`src/rtl/cpu_step_ctrl.sv`:
```
// ============================================================================
// Module   : cpu_step_ctrl
// Purpose  : CPU clock-enable source: free-run divider or debounced single step,
//            with a halt latch that only Reset clears.
// Revision : 1.0
// ============================================================================
`timescale 1ns/1ps
`default_nettype none

module cpu_step_ctrl #(
    parameter int DIV_COUNT       = 5000000,
    parameter int DEBOUNCE_CYCLES = 1000000
) (
    input  logic        Clk,
    input  logic        Reset,
    input  logic        mode,
    input  logic        step_btn,
    input  logic        halt,
    output logic        cpu_en,
    output logic        run_led,
    output logic        halted,
    output logic [15:0] step_count
);

    localparam int DW  = (DIV_COUNT > 2) ? $clog2(DIV_COUNT) : 1;
    localparam int DBW = (DEBOUNCE_CYCLES > 1) ? $clog2(DEBOUNCE_CYCLES) : 1;
    localparam logic [DW-1:0]  DIV_LAST = DW'(DIV_COUNT - 1);
    localparam logic [DBW-1:0] DB_LAST  = DBW'(DEBOUNCE_CYCLES - 1);

    typedef enum logic [1:0] {
        ST_STEP = 2'd0,
        ST_RUN  = 2'd1,
        ST_HALT = 2'd2
    } state_t;

    state_t          state;
    state_t          state_nxt;
    logic [DW-1:0]   divider;
    logic [DW-1:0]   div_nxt;
    logic            en_nxt;
    logic            mode_m;
    logic            mode_s;
    logic            btn_m;
    logic            btn_s;
    logic [DBW-1:0]  cnt_db;
    logic            db_level;
    logic            db_prev;
    logic            press;

    // Two-flop synchronisers for the asynchronous switch and button
    always_ff @(posedge Clk) begin
        if (Reset) begin
            mode_m <= 1'b0;
            mode_s <= 1'b0;
            btn_m  <= 1'b0;
            btn_s  <= 1'b0;
        end else begin
            mode_m <= mode;
            mode_s <= mode_m;
            btn_m  <= step_btn;
            btn_s  <= btn_m;
        end
    end

    // Accept a new level only after it has differed for DEBOUNCE_CYCLES cycles
    always_ff @(posedge Clk) begin
        if (Reset) begin
            cnt_db   <= '0;
            db_level <= 1'b0;
            db_prev  <= 1'b0;
            press    <= 1'b0;
        end else begin
            if (btn_s != db_level) begin
                if (cnt_db == DB_LAST) begin
                    db_level <= btn_s;
                    cnt_db   <= '0;
                end else begin
                    cnt_db <= cnt_db + 1'b1;
                end
            end else begin
                cnt_db <= '0;
            end
            db_prev <= db_level;
            press   <= db_level & ~db_prev;
        end
    end

    always_ff @(posedge Clk) begin
        if (Reset) begin
            state   <= ST_STEP;
            divider <= '0;
            cpu_en  <= 1'b0;
        end else begin
            state   <= state_nxt;
            divider <= div_nxt;
            cpu_en  <= en_nxt;
        end
    end

    // Priority: halt, then mode change, then pulse generation
    always_comb begin
        state_nxt = state;
        div_nxt   = divider;
        en_nxt    = 1'b0;
        if (halt) begin
            state_nxt = ST_HALT;
        end else begin
            case (state)
                ST_STEP: begin
                    if (mode_s) begin
                        state_nxt = ST_RUN;
                        div_nxt   = '0;
                    end else begin
                        en_nxt = press;
                    end
                end
                ST_RUN: begin
                    if (!mode_s) begin
                        state_nxt = ST_STEP;
                        div_nxt   = '0;
                    end else if (divider == DIV_LAST) begin
                        div_nxt = '0;
                        en_nxt  = 1'b1;
                    end else begin
                        div_nxt = divider + 1'b1;
                    end
                end
                ST_HALT: begin
                    state_nxt = ST_HALT;
                end
                default: begin
                    state_nxt = ST_STEP;
                end
            endcase
        end
    end

    always_ff @(posedge Clk) begin
        if (Reset) begin
            run_led    <= 1'b0;
            halted     <= 1'b0;
            step_count <= 16'd0;
        end else begin
            run_led <= (state == ST_RUN);
            halted  <= (state == ST_HALT);
            if (cpu_en && (step_count != 16'hFFFF)) begin
                step_count <= step_count + 16'd1;
            end
        end
    end

endmodule

`default_nettype wire

```
`config.mk`:
```
export PLATFORM = ihp-sg13g2
export DESIGN_NAME = cpu_step_ctrl
export DESIGN_NICKNAME = d
export VERILOG_FILES = /design/src/rtl/cpu_step_ctrl.sv
export SDC_FILE = /design/constraint.sdc
export NUM_CORES = 1
export LEC_CHECK = 0
export ABC_AREA = 0
export ABC_CLOCK_PERIOD_IN_PS = 2000
export BUFFER_PORTS_ARGS = -buffer_cell sg13g2_buf_2
export CAP_MARGIN = 0
export CELL_PAD_IN_SITES_DETAIL_PLACEMENT = 0
export CELL_PAD_IN_SITES_GLOBAL_PLACEMENT = 1
export CORE_MARGIN = 17
export CORE_UTILIZATION = 40
export CTS_CLUSTER_SIZE = 7
export DETAILED_ROUTE_END_ITERATION = 6
export PLACE_DENSITY = 0.76
export SLEW_MARGIN = 10
export SYNTH_ARGS = -nofsm -noshare
export SYNTH_HDL_FRONTEND = slang
export SYNTH_SLANG_ARGS = --single-unit
```
`constraint.sdc`:
```
create_clock -name Clk -period 2 [get_ports Clk]
set_input_delay 0.3 -clock Clk [delete_from_list [all_inputs] [get_ports Clk]]
set_output_delay 0.3 -clock Clk [all_outputs]
set_load 0.02 [all_outputs]
```
==> flow_summary.ini, run 1 <==
[run_status]
status = finished, violations left
violations = fanout limit

[floorplanning]
rows = 33
n_tap_cell = 0
start_util_pct = 41.2
fp.dieArea_mm2 = 0.0262
chipHeight_um = 162
boundaryPins = 24
coreArea_mm2 = 0.0159
fp.dieW_um = 162

[timing]
tightest_slew_ns = 0.390
setup_tns_ns = 0
relSlewSlack_pct = 84.4
min_period_ns = 1.50
drv_fanout = 1
setup_viol = 0
skew_ns = 0.00661
rsz0062_at_grt = no
layout_setup_ws_ns = 0.496
slew_viol_final = 0
fin_crit_sh_pct = 75.2
fmax_ghz = 0.665
finalHoldViolations = 0

[yosys]
avgSynthCellArea_um2 = 17.1
yosys.cell_count.top_type = dfrbpq_1
synth_xor_xnor_area_share_pct = 8.65
synth_ff_type = dfrbpq_1
synth_cell_types = 27
ys_top_cells_by_area = dfrbpq_1 53%, nor2_1 5.4%, xor2_1 5.1%
synth_cells = 382
ys_ff_latch = 71
synth_top_area_cell = dfrbpq_1
synth-simple-area-share_pct = 28.7
synth_area_mm2 = 0.00654
ys_seq_area_share_pct = 53.2
yosysTopAreaCellShare_pct = 53.2
muxShareOfSynthArea_pct = 0.555
synth_comb_area_leader = simple AND/OR/NAND/NOR gates
synth_common_cells = 71 x dfrbpq_1, 49 x nor2_1, 31 x nand2_1
yosys_warnings = 1
synth_compound_area_share_pct = 5.74

[route]
drtPass1Iterations = 4
via_per_inst = 5.47
wl_metal2_um = 5320
wl_metal4_um = 82
drcViolationCount = 0
routed_wl_um = 9680
wl_per_cell_um = 19.3
drt_iter0_markers = 159
drtAntennaViolNets = 0
vias = 2745
dr_wl_metal3_um = 4270

[clock_network]
clockRootBuffer = buf_4
ctsResizeCount = 0
cts.sink_count = 71
postCtsSetupBuffers = 0
cts_tree = built
cts_buffer_depth = 2
clk_pin_slew_worst_paths_ns = 0.03
ctsHoldBuffers = 0
worstSkewPairLatency_ns = 0.33
ctsHtreeMaxLevel = 4
cts_buffers = 17

[worst_setup_path]
path_class = flip-flop to flip-flop
worst-endpoint-required_ns = 2.21
r2r-end = divider[15]$_SDFFE_PP0P_
startpoint = divider[3]$_SDFFE_PP0P_
crit_arrival_ns = 1.71
worst_setup_path_start_kind = flip-flop
r2r_start = divider[3]$_SDFFE_PP0P_
worstPathMaxFanout = 6
r2r_cells = 6
endpoint_kind = flip-flop
reg2reg_slack_ns = 0.50

[min_path]
hold_path_end = divider[12]$_SDFFE_PP0P_
min_from = Reset
whs_path_depth = 2
hp-class = primary input to flip-flop

[global_route]
overflow = 0
track_usage_pct = 5.45
grt_pass1_wl_um = 16700
grt_start_max_net_pins = 17
antenna_found_initial = 0
grt_pass1_vias = 2908

[place]
placed_area_mm2 = 0.00725
place.gp.congestion = 0.440
port_buffers = 23
dpl_worst_slack_ns = 0.533
hpwl_um = 7310

[layout]
area_growth_pct = 17.6
final_nets = 500
final_area_mm2 = 0.00769
drive_above_1_share_pct = 8.76
fillerInstances = 939
diodes = 0

[pwr]
p_leak_nw = 537
ir_drop_uv = 10100
p_per_area_mw_per_mm2 = 389

[flow_run]
maxCapViolCount = 0
## critical path: stages, from the launching register on
cell and delay (ns):
dfrbpq_1 0.22, nand4_1 0.36, nor4_2 0.35, buf_1 0.20
a21oi_1 0.09, o21ai_1 0.10, a21oi_1 0.07
## state kept, by name (all words and copies together) (netlist names), 2 cells and up
signal / count
cnt_db: 20
divider: 23
state: 2
step_count: 16
## worst max path at each step
stage	slack, ns	to
after floorplan	0.71	divider[17]$_SDFFE_PP0P_
after global placement	0.59	divider[15]$_SDFFE_PP0P_
after detailed placement	0.53	divider[13]$_SDFFE_PP0P_
after CTS	0.52	divider[13]$_SDFFE_PP0P_
after global routing	0.38	divider[15]$_SDFFE_PP0P_
final	0.50	divider[15]$_SDFFE_PP0P_
## metrics by stage
step           hold WS, ns  utilization (%)  std cells  power (mW)
6_report             0.120             48.5        502        2.99
5_1_grt             0.0811             48.5        502        3.09
4_1_cts              0.108             48.5        502        3.01
2_1_floorplan        0.214                -        452        1.98
3_5_place_dp         0.222             45.7        476        1.99
3_3_place_gp         0.219             45.7        476        1.99
## power by group
part / internal, mW / switching (mW)
Combinational: 0.0103 / 0.0360
Sequential: 1.93 / 0.00272
Clock: 0.615 / 0.396
Total: 2.55 / 0.435
## cells in the final DEF (no fill, tap or decap)
cell type / instances
xor2_1: 23
a21o_1: 1
a21oi_1: 22
or4_1: 1
dfrbpq_1: 71
inv_1: 24
and4_1: 8
nor2b_1: 8
nor2_1: 49
tiehi: 71
or3_1: 3
nand3b_1: 3
buf_4: 1
and2_1: 7
nand4_1: 25
and3_1: 10
nor4_2: 4
o21ai_1: 18
buf_2: 23
buf_8: 16
xnor2_1: 16
nand2b_1: 5
nand3_1: 19
nand2_1: 31
nor3_1: 13
or2_1: 5
mux2_1: 2
buf_1: 15
nor4_1: 8
## layout make-up
class / instances / area, µm² / area share, %
Sequential cell: 71 / 3480 / 45.2
Tie cell: 71 / 515 / 6.70
Inverter: 15 / 81.6 / 1.06
Clock buffer: 17 / 392 / 5.10
Clock inverter: 9 / 49.0 / 0.637
Timing Repair Buffer: 38 / 318 / 4.13
Multi-Input combinational cell: 281 / 2860 / 37.1
## kinds of logic after synthesis
family | Yosys count
simple gates | 199
flops | 71
compound gates | 41
xor+xnor | 39
buf+inv | 29
mux | 2
other cells | 1
## layer usage
layer	track usage, %	part of all wire [%]
Metal2	13.7	55
Metal5	0	0
Metal4	0	0.85
Metal3	8.69	44
(Power assumes the default switching activity.)
==> run 2, diff against run 1 <==
--- a/config.mk
+++ b/config.mk
@@ -6,7 +6,7 @@
 export NUM_CORES = 1
 export LEC_CHECK = 0
 export ABC_AREA = 0
-export ABC_CLOCK_PERIOD_IN_PS = 2000
+export ABC_CLOCK_PERIOD_IN_PS = 1500
 export BUFFER_PORTS_ARGS = -buffer_cell sg13g2_buf_2
 export CAP_MARGIN = 0
 export CELL_PAD_IN_SITES_DETAIL_PLACEMENT = 0
==> constraint.sdc (replaced) <==
create_clock -name Clk -period 1.5 [get_ports Clk]
set_input_delay 0.225 -clock Clk [delete_from_list [all_inputs] [get_ports Clk]]
set_output_delay 0.225 -clock Clk [all_outputs]
set_load 0.02 [all_outputs]
==> run 2 against run 1 <==
  * The flow still finishes with violations (fanout limit)
  * Non-clock buffer count increased by 6
  * Register-to-register slack worse by 0.33 ns
  * Clock power is 34% higher
  * Final cell count grew 1.2%
  * Critical path type unchanged
  * Critical path depth grew 1
  * Flip-flop and latch count unchanged
  * Fmax grew 13%
  * Largest power group unchanged
  * Worst hold slack got worse by 0.077 ns
  * Cell area rose by 0.61%
==> flow_summary.ini, run 2 (synthesis gave the netlist of run 1 again) <==
[clock_network]
worstSkewPairLatency_ns = 0.33
cts_buffers = 17
postCtsSetupBuffers = 0
ctsHtreeMaxLevel = 4
clockRootBuffer = buf_4
ctsResizeCount = 0
cts_tree = built
cts_buffer_depth = 2
cts.sink_count = 71
ctsHoldBuffers = 0
clk_pin_slew_worst_paths_ns = 0.03

[global_route]
overflow = 0
gr-usage-metal2_pct = 14.5
grt_start_max_net_pins = 17
metal3_usage_pct = 8.51
grt_pass1_vias = 2944
top_usage_layer = Metal2
grtUsagemetal4_pct = 0
antenna_found_initial = 0
track_usage_pct = 5.57
grt_pass1_wl_um = 17000

[layout]
drive_above_1_share_pct = 9.06
largest_register_ffs = 23
regMostFlops = divider
largestRegisters = divider x23, cnt_db x20, step_count x16
stdcell_count = 508
seqCellArea_mm2 = 0.00348
multi_input_area_mm2 = 0.00286
area_growth_pct = 18.3
final_area_mm2 = 0.00774
fillerInstances = 952
diodes = 0
final_nets = 506
final_cell_mix = 71 x dfrbpq_1, 71 x tiehi, 49 x nor2_1

[timing]
drv_fanout = 1
min_period_ns = 1.33
finalHoldViolations = 0
fmax_ghz = 0.749
slew_viol_final = 0
tightest_slew_ns = 0.324
skew_ns = 0.00635
setup_viol = 0
setup_tns_ns = 0
rsz0062_at_grt = no
fin_crit_sh_pct = 89.0
relSlewSlack_pct = 87.1

[floorplanning]
fp.dieArea_mm2 = 0.0262
rows = 33
coreArea_mm2 = 0.0159
n_tap_cell = 0
boundaryPins = 24
fp.dieW_um = 162
chipHeight_um = 162
start_util_pct = 41.2

[route]
drt_iter0_markers = 174
dr_wl_metal3_um = 4020
drtPass1Iterations = 4
drtAntennaViolNets = 0
vias = 2799
wl_metal4_um = 153
routed_wl_um = 9860
wl_metal2_um = 5690
drcViolationCount = 0
wl_per_cell_um = 19.4
via_per_inst = 5.51

[flow_run]
maxCapViolCount = 0

[worst_setup_path]
worstPathMaxFanout = 7
crit_chain = nand4_1 -> buf_1 -> nor4_2 -> buf_1 -> a21oi_1 -> o21ai_1 -> a21oi_1
worst_setup_path_start_kind = flip-flop
crit_buf_inv = 2
cpMaxStageDelayCell = nor4_2
startpoint = divider[3]$_SDFFE_PP0P_
worst-endpoint-required_ns = 1.71
path_class = flip-flop to flip-flop
cpPeakStageDelay_ns = 0.30
r2r_start = divider[3]$_SDFFE_PP0P_
cp_top_family = simple AND/OR/NAND/NOR gates
crit_arrival_ns = 1.55
endpoint_kind = flip-flop

[run_status]
status = finished, violations left
violations = fanout limit

[pwr]
p_per_area_mw_per_mm2 = 515
p_leak_nw = 530
ir_drop_uv = 3770

[place]
place.gp.congestion = 0.436
hpwl_um = 7460
port_buffers = 23
dp.cells = 480
placed_area_mm2 = 0.00728

[min_path]
min_from = step_btn
hp-class = primary input to flip-flop
==> run 2: changes by cell type in the layout (fill, tap and decap cells not counted) <==
cell   before  now
buf_1      15   19
buf_2      23   25
==> run 2: layout make-up <==
type | count | share of cell area (%)
repair buffers | 44 | 4.71
flip-flops and latches | 71 | 45.0
tie cells | 71 | 6.66
multi-input cells | 281 | 36.9
clock buffers | 17 | 5.07
clock inverters | 9 | 0.633
inverters | 15 | 1.06
==> run 2: path summary, 6_finish.rpt <==
path	to	slack (ns)	depth (start not counted)
max	divider[13]$_SDFFE_PP0P_	0.17	7
min	btn_m$_SDFF_PP0_	0.04	2
max reg2reg	divider[13]$_SDFFE_PP0P_	0.17	7
min reg2reg	press$_SDFF_PP0_	0.23	1
==> run 2: power breakdown <==
group	total (mW)	internal, mW	switching (mW)
clock	1.35	0.821	0.526
combinational	0.0619	0.0137	0.0482
sequential	2.57	2.57	0.00323
==> run 2: layer usage <==
metal   part of all wire (%)  up-vias
Metal3                    41       28
Metal5                     0        -
Metal2                    58     1214
Metal4                   1.6        0
Metal1                     -     1557
==> run 2: stage by stage <==
| stage | util (%) | power (mW) | setup slack, ns | hold WS, ns |
|---|---|---|---|---|
| 6_report | 48.8 | 3.98 | 0.165 | 0.0438 |
| 5_1_grt | 48.8 | 4.11 | 0.0363 | 0.00384 |
| 4_1_cts | 48.7 | 4.03 | 0.145 | 0.0220 |
| 3_5_place_dp | 45.9 | 2.66 | 0.159 | 0.230 |
| 3_3_place_gp | 45.9 | 2.66 | 0.172 | 0.218 |
| 2_1_floorplan | - | 2.64 | 0.214 | 0.214 |
